## config.mk

```make
export PLATFORM = ihp-sg13g2
export DESIGN_NAME = writeback_arbiter
export DESIGN_NICKNAME = d
export VERILOG_FILES = /design/src/rtl/writeback_arbiter.sv
export SDC_FILE = /design/constraint.sdc
export NUM_CORES = 1
export LEC_CHECK = 0
export ABC_AREA = 1
export BUFFER_PORTS_ARGS = -buffer_cell sg13g2_buf_2
export CAP_MARGIN = 20
export CORE_MARGIN = 35
export CORE_UTILIZATION = 35
export CTS_CLUSTER_SIZE = 4
export DETAILED_ROUTE_END_ITERATION = 16
export GPL_TIMING_DRIVEN = 1
export MAX_ROUTING_LAYER = Metal4
export PLACE_DENSITY = 0.58
export REMOVE_ABC_BUFFERS = 1
export SYNTH_ARGS = -nofsm -noshare
export SYNTH_HDL_FRONTEND = slang
export SYNTH_SLANG_ARGS = --single-unit
```

## constraint.sdc

```tcl
create_clock -name clk -period 1.4 [get_ports clk]
set_input_delay 0.14 -clock clk [delete_from_list [all_inputs] [get_ports clk]]
set_output_delay 0.14 -clock clk [all_outputs]
set_load 0.02 [all_outputs]
```

## src/rtl/writeback_arbiter.sv

```systemverilog
// Writeback arbiter: merges ALU results and formatted load data onto the single
// register-file write port. Optional feature macro: WB_LOAD_BYPASS_EN.
module writeback_arbiter #(
  parameter int DATA_W   = 32,
  parameter int REG_AW   = 5,
  parameter int LQ_DEPTH = 4
) (
  input  logic              clk,
  input  logic              rst,
  input  logic              alu_valid,
  input  logic [REG_AW-1:0] alu_rd,
  input  logic [DATA_W-1:0] alu_result,
  input  logic              mem_valid,
  output logic              mem_ready,
  input  logic [REG_AW-1:0] mem_rd,
  input  logic [2:0]        mem_funct3,
  input  logic [1:0]        mem_addr_lo,
  input  logic [DATA_W-1:0] mem_rdata,
  output logic [31:0]       pending_mask,
  output logic              regWrite,
  output logic [REG_AW-1:0] writeRegister,
  output logic [DATA_W-1:0] writeData
);
  localparam int PTR_W = $clog2(LQ_DEPTH);
  localparam int CNT_W = PTR_W + 1;

  logic [PTR_W-1:0]    head;
  logic [PTR_W-1:0]    tail;
  logic [CNT_W-1:0]    count;
  logic [LQ_DEPTH-1:0] q_live;
  logic [REG_AW-1:0]   q_rd   [LQ_DEPTH];
  logic [DATA_W-1:0]   q_data [LQ_DEPTH];

  logic              accept;
  logic              bypass;
  logic              push;
  logic              pop;
  logic              push_live;
  logic [DATA_W-1:0] load_data;

  // Byte/halfword selection and extension; undefined funct3 behaves as LW.
  function automatic logic [DATA_W-1:0] format_load(input logic [2:0]        f3,
                                                    input logic [1:0]        off,
                                                    input logic [DATA_W-1:0] w);
    logic [7:0]        b;
    logic [15:0]       h;
    logic [DATA_W-1:0] r;
    b = w[{off, 3'b000} +: 8];
    h = w[{off[1], 4'b0000} +: 16];
    case (f3)
      3'b000:  r = {{(DATA_W-8){b[7]}}, b};
      3'b001:  r = {{(DATA_W-16){h[15]}}, h};
      3'b100:  r = {{(DATA_W-8){1'b0}}, b};
      3'b101:  r = {{(DATA_W-16){1'b0}}, h};
      default: r = w;
    endcase
    return r;
  endfunction

  assign mem_ready = (count < CNT_W'(LQ_DEPTH));
  assign accept    = mem_valid && mem_ready;
  assign pop       = !alu_valid && (count != '0);
  assign load_data = format_load(mem_funct3, mem_addr_lo, mem_rdata);
  // A load racing an ALU write to the same register is already stale.
  assign push_live = !(alu_valid && (alu_rd == mem_rd));

`ifdef WB_LOAD_BYPASS_EN
  assign bypass = accept && !alu_valid && (q_live == '0);
`else
  assign bypass = 1'b0;
`endif

  assign push = accept && !bypass;

  always_comb begin
    pending_mask = '0;
    for (int i = 0; i < LQ_DEPTH; i++) begin
      if (q_live[i]) pending_mask = pending_mask | (32'd1 << q_rd[i]);
    end
    pending_mask[0] = 1'b0;
  end

  always_ff @(posedge clk) begin
    if (rst) begin
      head          <= '0;
      tail          <= '0;
      count         <= '0;
      q_live        <= '0;
      regWrite      <= 1'b0;
      writeRegister <= '0;
      writeData     <= '0;
    end else begin
      // Index/data only move on a real write so they stay stable otherwise.
      regWrite <= 1'b0;
      if (alu_valid) begin
        if (alu_rd != '0) begin
          regWrite      <= 1'b1;
          writeRegister <= alu_rd;
          writeData     <= alu_result;
        end
      end else if (bypass) begin
        if (mem_rd != '0) begin
          regWrite      <= 1'b1;
          writeRegister <= mem_rd;
          writeData     <= load_data;
        end
      end else if (pop && q_live[head] && (q_rd[head] != '0)) begin
        regWrite      <= 1'b1;
        writeRegister <= q_rd[head];
        writeData     <= q_data[head];
      end

      for (int i = 0; i < LQ_DEPTH; i++) begin
        if (alu_valid && (q_rd[i] == alu_rd)) q_live[i] <= 1'b0;
      end
      if (pop) begin
        q_live[head] <= 1'b0;
        head         <= head + PTR_W'(1);
      end
      if (push) begin
        q_live[tail] <= push_live;
        tail         <= tail + PTR_W'(1);
      end
      count <= count + CNT_W'(push) - CNT_W'(pop);
    end
  end

  always_ff @(posedge clk) begin
    if (push) begin
      q_rd[tail]   <= mem_rd;
      q_data[tail] <= load_data;
    end
  end
endmodule

```

==> impl_metrics.env, run 1 <==
export IMPL_status="finished, violations left"
export IMPL_violations="fanout limit"
export IMPL_yosysWarnings=1
export IMPL_tap_cells=0
export IMPL_synth_largest_area_cell="dfrbpq_1"
export IMPL_r2r_end="writeRegister[1]"
export IMPL_wl_per_cell_microns=27.3
export IMPL_start_util_pct=35.6
export IMPL_grt_ovfl_total=0
export IMPL_min_path_cells=7
export IMPL_critPathKind="flip-flop to output pin"
export IMPL_ys_top_cells_by_count="552 x nand2_1, 199 x dfrbpq_1, 135 x nand3_1"
export IMPL_power_uw=19200
export IMPL_core_sq_mm=0.0613
export IMPL_reg2reg_depth=12
export IMPL_syn_avg_cell_area_sq_um=13.3
export IMPL_fill_cells=3811
export IMPL_p_per_area_mw_per_mm2=684
export IMPL_clkTransAtPathRegs_ns=0.03
export IMPL_dp_hpwl_microns=46800
export IMPL_startpoint_type="flip-flop"
export IMPL_die_x_microns=320
export IMPL_synth_area_leaders="dfrbpq_1 45%, nand2_1 18%, nand3_1 5.6%, o21ai_1 5.2%, nor2_1 4.1%"
export IMPL_finClkSkew_ns=0.00521
export IMPL_yosysUniqueCellTypes=33
export IMPL_numPortBuffers=152
export IMPL_hold_viol=0
export IMPL_nNetsFinal=2242
export IMPL_finalCritPeriodShare_pct=97.3
export IMPL_htree_num_levels=5
export IMPL_yosys_most_used_dff="dfrbpq_1"
export IMPL_vias=12100
export IMPL_yosysMostFrequentCell="nand2_1"
export IMPL_antenna_found_initial=0
export IMPL_cts_max_path_buffers=3
export IMPL_setup_viol_count_final=0
export IMPL_cts_tree="done"
export IMPL_die_y_microns=320
export IMPL_diodes=0
export IMPL_postRouteAntennaNets=0
export IMPL_p_leak_uw=2.22
export IMPL_gp_congestion=0.693
export IMPL_finalWirelength_microns=59200
export IMPL_ff2ff_setup_slack_ns=0.07
export IMPL_dr_first_iter_drc_count=592
export IMPL_yosysSeqAreaShare_pct=44.7
export IMPL_min_path_type="input port to flip-flop"
export IMPL_fmax_ghz=0.734
export IMPL_first_pass_iters=5
export IMPL_cts_made_buffers=49
export IMPL_drc_errors=0
export IMPL_grt_pass1_vias=12300
export IMPL_worstPathCellList="inv_4, nand3_1, buf_1, nand2b_1, nand4_1, buf_2"
export IMPL_maxCapViolCount=0
export IMPL_min_to="writeData[8]"
export IMPL_synth_area_sq_mm=0.0218
export IMPL_synth_top_cell_area_share_pct=44.7
export IMPL_grt_pass1_wl_microns=87600
export IMPL_clock_sinks=199
export IMPL_ir_drop_v=0.0188
export IMPL_final_min_clock_period_ns=1.36
export IMPL_track_usage_pct=10.1
export IMPL_slew_headroom_pct=84.6
export IMPL_ys_ff_latch=199
export IMPL_drv_fanout=1
export IMPL_clk_latency_ns=0.38
export IMPL_syn_inst=1647
export IMPL_placementRows=65
export IMPL_grt_max_degree=17
export IMPL_rsz0062_at_grt="yes"
export IMPL_worstHoldStart="alu_result[8]"
export IMPL_cp_end_kind="output pin"
export IMPL_drv_slew=0
export IMPL_utilization_pct=45.9
export IMPL_drive_gt1_share_pct=19.7
export IMPL_pin_count=154
export IMPL_cts_root_buf="buf_8"
export IMPL_slowest_stage="dfrbpq_2"
export IMPL_required_ns=1.26
export IMPL_cp_max_fo=7
export IMPL_max_stage_delay_ns=0.20
export IMPL_tightest_slew_ns=0.386
export IMPL_dieArea_sq_mm=0.102
export IMPL_area_delta_synth_final_pct=28.9
export IMPL_critPathArrivalTime_ns=1.22
export IMPL_avgViaCountPerCell=5.59
worst max path at each step:
stage | slack (ns) | from | cells after the start | end
after global routing | -0.05 | q_rd[0][2] | 6 | pending_mask[21]
after detailed placement | 0.003 | flip-flop | 12 | writeData[23]
final | 0.04 | q_rd[1][0] | 6 | pending_mask[6]
after global placement | 0.03 | head[0] | 12 | writeData[13]
after CTS | -0.008 | q_rd[2][2] | 6 | pending_mask[29]
after floorplan | -1.43 | count[2] | 6 | q_data[2][10]
routing by layer:
layer,part of all wire [%],wire length (microns),GRT usage (%)
Metal5,0,0,-
Metal4,3.3,1970,0
Metal3,48,28500,13.0
Metal2,49,28700,16.7
cells by family after synthesis:
family	after synthesis	synth area share [%]
AOI/OAI and AO/OA	211	9.09
buffers and inverters	227	8.16
DFF	199	44.7
other	2	0.0665
and+or+nand+nor	973	35.3
xor gates and xnor gates	10	0.665
muxes	25	2.08
through the flow:
stage	area, sq um	worst slack [ns]	cells	hold slack, ns	TNS (ns)
6_report	28100	0.0381	2164	0.103	0
5_1_grt	28100	-0.0471	2164	0.0988	-0.549
4_1_cts	27400	-0.00788	2132	0.0754	-0.00788
3_5_place_dp	25200	0.00327	2068	0.281	0
3_3_place_gp	25200	0.0320	2068	0.280	0
2_1_floorplan	22100	-1.43	1725	0.193	-194.97
report_power, final:
part / switching [uW] / total, uW / internal [uW]
clock network: 1770 / 5190 / 3410
logic: 2390 / 4130 / 1740
registers: 503 / 9920 / 9420
state kept, by name, summed over array words and instances (netlist names), named ones only:
signal	cells
q_data	128
writeData	32
writeRegister	5
regWrite	1
q_live	4
tail	2
head	2
count	3
q_rd	20
worst max-delay path: cells and delay by family (launching register included):
kind / cells / cell delay [ns]
flops: 1 / 0.20
buf+inv: 3 / 0.31
simple gates: 3 / 0.33
area by class of cell:
| class | instances | area [sq um] | area share, % |
|---|---|---|---|
| Tie cell | 200 | 1450 | 5.16 |
| Clock buffer | 49 | 1500 | 5.35 |
| Clock inverter | 7 | 38.1 | 0.135 |
| Timing Repair Buffer | 383 | 4080 | 14.5 |
| Inverter | 107 | 680 | 2.42 |
| Sequential cell | 199 | 9790 | 34.8 |
| Multi-Input combinational cell | 1219 | 10600 | 37.6 |
repair_timing:
action                     in CTS  in global routing
setup endpoints to repair      31                120
setup buffers                  10                 32
hold buffers                    6                  0
resized for setup              81                105
hold endpoints to repair       25                  0
pin swaps                      16                 27
cell usage in the layout, fill, tap and decap left out, types with 30 or more instances in the layout:
master      n
a21oi_1    60
buf_1     115
buf_2     192
buf_8      76
dfrbpq_1  176
inv_1      84
nand2_1   543
nand2b_1   57
nand3_1   135
nand4_1    30
nor2_1    114
nor3_2     37
o21ai_1   124
tiehi     199
No activity file was read; power rests on OpenSTA's default activity.
==> run 2: changes to the inputs <==
--- a/config.mk
+++ b/config.mk
@@ -5,10 +5,8 @@
 export SDC_FILE = /design/constraint.sdc
 export NUM_CORES = 1
 export LEC_CHECK = 0
-export ABC_AREA = 1
 export BUFFER_PORTS_ARGS = -buffer_cell sg13g2_buf_2
 export CAP_MARGIN = 20
-export CORE_MARGIN = 35
 export CORE_UTILIZATION = 35
 export CTS_CLUSTER_SIZE = 4
 export DETAILED_ROUTE_END_ITERATION = 16
==> impl_metrics.env, run 2 <==
export IMPL_fill_cells=3397
export IMPL_numPortBuffers=152
export IMPL_regArea_sq_mm=0.00977
export IMPL_reg2reg_depth=11
export IMPL_yosysWarnings=1
export IMPL_grt_ovfl_total=0
export IMPL_die_y_microns=276
export IMPL_min_path_type="input port to flip-flop"
export IMPL_area_delta_synth_final_pct=28.3
export IMPL_r2r_end="writeData[22]"
export IMPL_grt_max_degree=17
export IMPL_fmax_ghz=0.689
export IMPL_start_util_pct=35.5
export IMPL_clk_latency_ns=0.38
export IMPL_drv_fanout=1
export IMPL_dp_hpwl_microns=36400
export IMPL_pin_count=154
export IMPL_synth_area_leaders="dfrbpq_1 48%, mux4_1 7.3%, a21oi_1 4.9%, mux2_1 4.7%, nand2_1 4.5%"
export IMPL_dieArea_sq_mm=0.0762
export IMPL_grt_pass1_wl_microns=70000
export IMPL_rsz0062_at_grt="yes"
export IMPL_drc_errors=0
export IMPL_antenna_found_initial=0
export IMPL_synth_largest_area_cell="dfrbpq_1"
export IMPL_cts_root_buf="buf_8"
export IMPL_final_cell_mix="199 x tiehi, 193 x buf_2, 190 x dfrbpq_1"
export IMPL_drive_gt1_share_pct=25.4
export IMPL_critPathKind="flip-flop to flip-flop"
export IMPL_die_x_microns=276
export IMPL_yosysUniqueCellTypes=35
export IMPL_final_min_clock_period_ns=1.45
export IMPL_cp_end_kind="flip-flop"
export IMPL_syn_inst=1154
export IMPL_place_area_sq_mm=0.0233
export IMPL_yosys_most_used_dff="dfrbpq_1"
export IMPL_ff2ff_setup_slack_ns=-0.05
export IMPL_p_per_area_mw_per_mm2=764
export IMPL_required_ns=1.65
export IMPL_multi_input_area_sq_mm=0.00943
export IMPL_critPathCapture="writeData[22]"
export IMPL_clock_sinks=199
export IMPL_htree_num_levels=5
export IMPL_p_leak_uw=2.12
export IMPL_biggestRegsByFlops="q_data (128), writeData (32), q_rd (20)"
export IMPL_finClkSkew_ns=0.00669
export IMPL_vias=9494
export IMPL_metal4_length_microns=1370
export IMPL_postRouteAntennaNets=0
export IMPL_largest_reg_flops=128
export IMPL_first_pass_iters=5
export IMPL_track_usage_pct=11.0
export IMPL_clkTransAtPathRegs_ns=0.03
export IMPL_grt_pass1_vias=9795
export IMPL_tap_cells=0
export IMPL_status="finished, violations left"
export IMPL_drv_slew=0
export IMPL_ys_top_cells_by_count="199 x dfrbpq_1, 127 x nand2_1, 110 x a21oi_1"
export IMPL_metal2_length_microns=24800
export IMPL_maxCapViolCount=0
export IMPL_final_cell_area_sq_mm=0.0261
export IMPL_finalWirelength_microns=46800
export IMPL_tightest_slew_ns=0.414
export IMPL_wl_per_cell_microns=28.7
export IMPL_finalCritPeriodShare_pct=104
export IMPL_ys_ff_latch=199
export IMPL_diodes=0
export IMPL_placementRows=63
export IMPL_core_sq_mm=0.0573
export IMPL_hold_viol=0
export IMPL_startpoint_type="flip-flop"
export IMPL_cts_tree="done"
export IMPL_yosysMostFrequentCell="dfrbpq_1"
export IMPL_dr_first_iter_drc_count=465
export IMPL_ir_drop_v=0.0115
export IMPL_synth_top_cell_area_share_pct=48.0
export IMPL_critPathArrivalTime_ns=1.70
export IMPL_yosysSeqAreaShare_pct=48.0
export IMPL_violations="fanout limit, setup timing"
export IMPL_gp_congestion=0.644
export IMPL_slew_headroom_pct=83.5
export IMPL_synth_area_sq_mm=0.0203
export IMPL_avgViaCountPerCell=5.83
export IMPL_nNetsFinal=1707
export IMPL_syn_avg_cell_area_sq_um=17.6
export IMPL_cts_made_buffers=49
export IMPL_fin_ws_ns=-0.0518
export IMPL_wl_metal3_microns=20600
export IMPL_setup_viol_count_final=29
export IMPL_cp_max_fo=8
export IMPL_top_register="q_data"
export IMPL_final_common_cell="tiehi"
export IMPL_power_uw=19900
export IMPL_cts_max_path_buffers=3
[run 2: cell types whose count changed after synthesis, moves of 39 or more]
cell / previous run / this run
nand2b_1: 57 / 7
nand3_1: 135 / 6
nand2_1: 552 / 127
mux4_1: 0 / 39
inv_1: 96 / 22
a22oi_1: 21 / 70
nor2_1: 122 / 72
a21oi_1: 60 / 110
nor2b_1: 12 / 91
[run 2: cells by family (layout without fill, tap and decap cells)]
logic type	after synthesis	after routing	synth area share, %
other cells	2	200	0.0714
flops	199	199	48.0
compound gates	299	299	14.7
simple gates	386	386	16.2
buf+inv	150	427	7.17
mux	92	92	12.0
xor+xnor	26	26	1.86
[run 2: final cells by class]
type,count,share of cell area (%)
clock buffers,49,5.76
tie cells,200,5.56
clock inverters,7,0.146
inverters,22,0.535
repair buffers,349,14.4
multi-input cells,803,36.1
flip-flops and latches,199,37.4
[run 2: report_power, final]
part	switching, uW	internal, uW
combinational	2040	2230
sequential	581	9870
clock	1790	3410
[run 2: worst min path at each step]
stage	startpoint	end	slack [ns]	cells after the start
2_1_floorplan	rst	count[1]	0.19	1
3_3_place_gp	q_data[2][22]	q_data[2][22]	0.27	2
3_5_place_dp	q_data[2][18]	q_data[2][18]	0.28	2
4_1_cts	mem_rd[4]	q_rd[3][4]	0.003	2
5_1_grt	alu_result[30]	writeData[30]	0.03	4
6_report	alu_result[23]	writeData[23]	0.06	4
[run 2: repair_timing]
item	in CTS	in global routing
endpoints found under the hold margin	12	1
pin swaps	19	64
setup buffers	19	12
gates resized for setup	99	76
gates cloned	0	0
endpoints found under the setup margin	59	69
hold buffers	4	1
[run 2: routing by layer]
layer   vias to the layer above  track usage, %  part of all wire [%]
Metal5                        -               -                     0
Metal4                        0           0.102                   2.9
Metal3                      224            12.7                    44
Metal2                     4315            19.7                    53
Metal1                     4955               -                     -
[run 2: per-stage QoR]
step	worst slack, ns	cells	TNS, ns	utilization (%)	hold slack, ns
after detailed placement	-0.121	1537	-1.52	40.7	0.277
final	-0.0518	1629	-0.489	45.6	0.0577
after global routing	-0.126	1629	-4.12	45.6	0.0294
after floorplan	-2.99	1224	-132.75	-	0.193
after CTS	-0.0364	1616	-0.533	44.6	0.00339
after global placement	-0.0828	1537	-1.08	40.7	0.272
[run 2: critical path, stage by stage (launching register included)]
cell and delay, ns:
dfrbpq_2 0.19, buf_8 0.08, buf_1 0.08, mux4_1 0.22, nor2_1 0.04, a221oi_1 0.19, buf_8 0.17, buf_16 0.10
buf_2 0.08, buf_8 0.07, nor2_2 0.03, nor2b_1 0.06
==> run 3: changes to the inputs <==
==> constraint.sdc (replaced) <==
create_clock -name clk -period 1.4 [get_ports clk]
set_input_delay 0.14 -clock clk [delete_from_list [all_inputs] [get_ports clk]]
set_output_delay 0.14 -clock clk [all_outputs]
set_load 0.005 [all_outputs]
==> impl_metrics.env, run 3 (same netlist as run 2, synthesis figures left out) <==
export IMPL_cp_max_fo=8
export IMPL_grt_pass1_wl_microns=70900
export IMPL_clk_latency_ns=0.38
export IMPL_fin_ws_ns=-0.0432
export IMPL_finalWirelength_microns=47000
export IMPL_dp_cells=1536
export IMPL_final_common_cell="tiehi"
export IMPL_setup_viol_count_final=29
export IMPL_worstHoldStart="alu_result[11]"
export IMPL_comb_power_share_pct=21.2
export IMPL_required_ns=1.66
export IMPL_slew_headroom_pct=85.0
export IMPL_maxCapViolCount=0
export IMPL_vias=9432
export IMPL_grt_pass1_vias=9940
export IMPL_critPathKind="flip-flop to flip-flop"
export IMPL_finalCritPeriodShare_pct=103
export IMPL_swShare_pct=21.8
export IMPL_pin_count=154
export IMPL_cts_max_path_buffers=3
export IMPL_status="finished, violations left"
export IMPL_max_stage_delay_ns=0.24
export IMPL_gp_congestion=0.644
export IMPL_placementRows=63
export IMPL_cp_num_buf_inv=4
export IMPL_biggestRegsByFlops="q_data (128), writeData (32), q_rd (20)"
export IMPL_grt_max_degree=17
export IMPL_p_clk_share_pct=26.3
export IMPL_postRouteAntennaNets=0
export IMPL_cts_root_buf="buf_8"
export IMPL_drv_fanout=1
export IMPL_track_usage_pct=11.1
export IMPL_p_per_area_mw_per_mm2=760
export IMPL_top_register="q_data"
export IMPL_tightest_slew_ns=0.377
export IMPL_multi_input_area_sq_mm=0.00941
export IMPL_first_pass_iters=4
export IMPL_regArea_sq_mm=0.00976
export IMPL_drv_slew=0
export IMPL_cp_end_kind="flip-flop"
export IMPL_core_sq_mm=0.0573
export IMPL_drive_gt1_share_pct=25.0
export IMPL_area_delta_synth_final_pct=28.5
export IMPL_fill_cells=3433
export IMPL_nNetsFinal=1703
export IMPL_avgViaCountPerCell=5.80
export IMPL_crit_top_cell="buf_8"
export IMPL_cts_tree="done"
export IMPL_final_cells=1625
export IMPL_power_switching_uw=4340
export IMPL_tns_ns=-0.704
export IMPL_fmax_ghz=0.693
export IMPL_hold_viol=0
export IMPL_diodes=0
export IMPL_numPortBuffers=152
export IMPL_ir_drop_v=0.0107
export IMPL_rsz0062_at_grt="yes"
export IMPL_startpoint_type="flip-flop"
export IMPL_violations="fanout limit, setup timing"
export IMPL_tap_cells=0
export IMPL_p_int_uw=15500
export IMPL_final_cell_mix="199 x tiehi, 195 x dfrbpq_1, 191 x buf_2"
export IMPL_final_min_clock_period_ns=1.44
export IMPL_drc_errors=0
export IMPL_worstPathCellList="buf_8, mux4_1, nor4_2, a221oi_1, buf_8, buf_16, buf_8, a21oi_2, nor2b_1"
export IMPL_p_leak_uw=2.11
export IMPL_clock_sinks=199
export IMPL_min_path_type="input port to flip-flop"
export IMPL_cp_top_family="buffers and inverters"
export IMPL_cts_made_buffers=49
export IMPL_antenna_found_initial=0
export IMPL_wl_per_cell_microns=28.9
export IMPL_die_y_microns=276
export IMPL_dp_hpwl_microns=36400
export IMPL_largest_reg_flops=128
export IMPL_start_util_pct=35.5
export IMPL_die_x_microns=276
export IMPL_htree_num_levels=5
export IMPL_dr_first_iter_drc_count=454
export IMPL_dieArea_sq_mm=0.0762
export IMPL_power_uw=19900
export IMPL_clkTransAtPathRegs_ns=0.03
export IMPL_slowest_stage="mux4_1"
export IMPL_grt_ovfl_total=0
export IMPL_critPathArrivalTime_ns=1.70
export IMPL_p_seq_share_pct=52.5
export IMPL_whs_ns=0.0513
export IMPL_finClkSkew_ns=0.00495
==> run 3: cell count changes in the layout (fill, tap and decap cells not counted), moves of 3 or more <==
cell,change
nand2_1,+3
dfrbpq_2,-5
nand2_2,-3
nor2b_2,-4
dfrbpq_1,+5
buf_1,-7
nor2b_1,+4
==> run 3: area by class of cell <==
| class | instances | share of cell area (%) |
|---|---|---|
| clock buffers | 49 | 5.75 |
| clock inverters | 7 | 0.146 |
| inverters | 22 | 0.521 |
| multi-input cells | 803 | 36.0 |
| flip-flops and latches | 199 | 37.3 |
| tie cells | 200 | 5.55 |
| repair buffers | 345 | 14.7 |
==> run 3: layer usage <==
layer	track usage (%)	vias up	wire length, microns
Metal1	-	4955	-
Metal2	19.6	4282	25000
Metal3	13.0	195	20900
Metal4	0.170	0	1080
Metal5	-	-	0
==> run 3: worst paths after layout <==
kind	end	slack (ns)	cells after the start
worst min register to register	q_data[2][18]	0.28	2
worst max-delay path	writeData[19]	-0.04	9
worst max register to register	writeData[19]	-0.04	9
worst min-delay path	writeData[11]	0.05	4
==> run 3: timing repair <==
action | in CTS | in global routing
hold buffers | 5 | 0
setup endpoints to repair | 68 | 69
pin swaps | 14 | 44
setup buffers | 17 | 11
endpoints found under the hold margin | 16 | 0
resized for setup | 99 | 68
==> run 3: tightest hold or removal path: stages <==
cell	delay (ns)
buf_2	0.06
a21oi_1	0.07
a21oi_1	0.06
nor2b_1	0.07
==> run 3: power groups by stage <==
stage	logic [uW]	registers, uW	clock network (uW)
after global placement	3560	10500	0
after global routing	4600	10600	5550
after floorplan	2300	10500	0
after CTS	3970	10400	5290
after detailed placement	3620	10500	0
final	4210	10400	5220
==> run 3: through the flow <==
step	instance area (sq um)	setup WS (ns)	util, %
final	26100	-0.0432	45.6
after global routing	26100	-0.121	45.6
after CTS	25700	-0.0666	44.8
after detailed placement	23300	-0.141	40.7
after global placement	23300	-0.0800	40.7
after floorplan	20400	-2.99	-
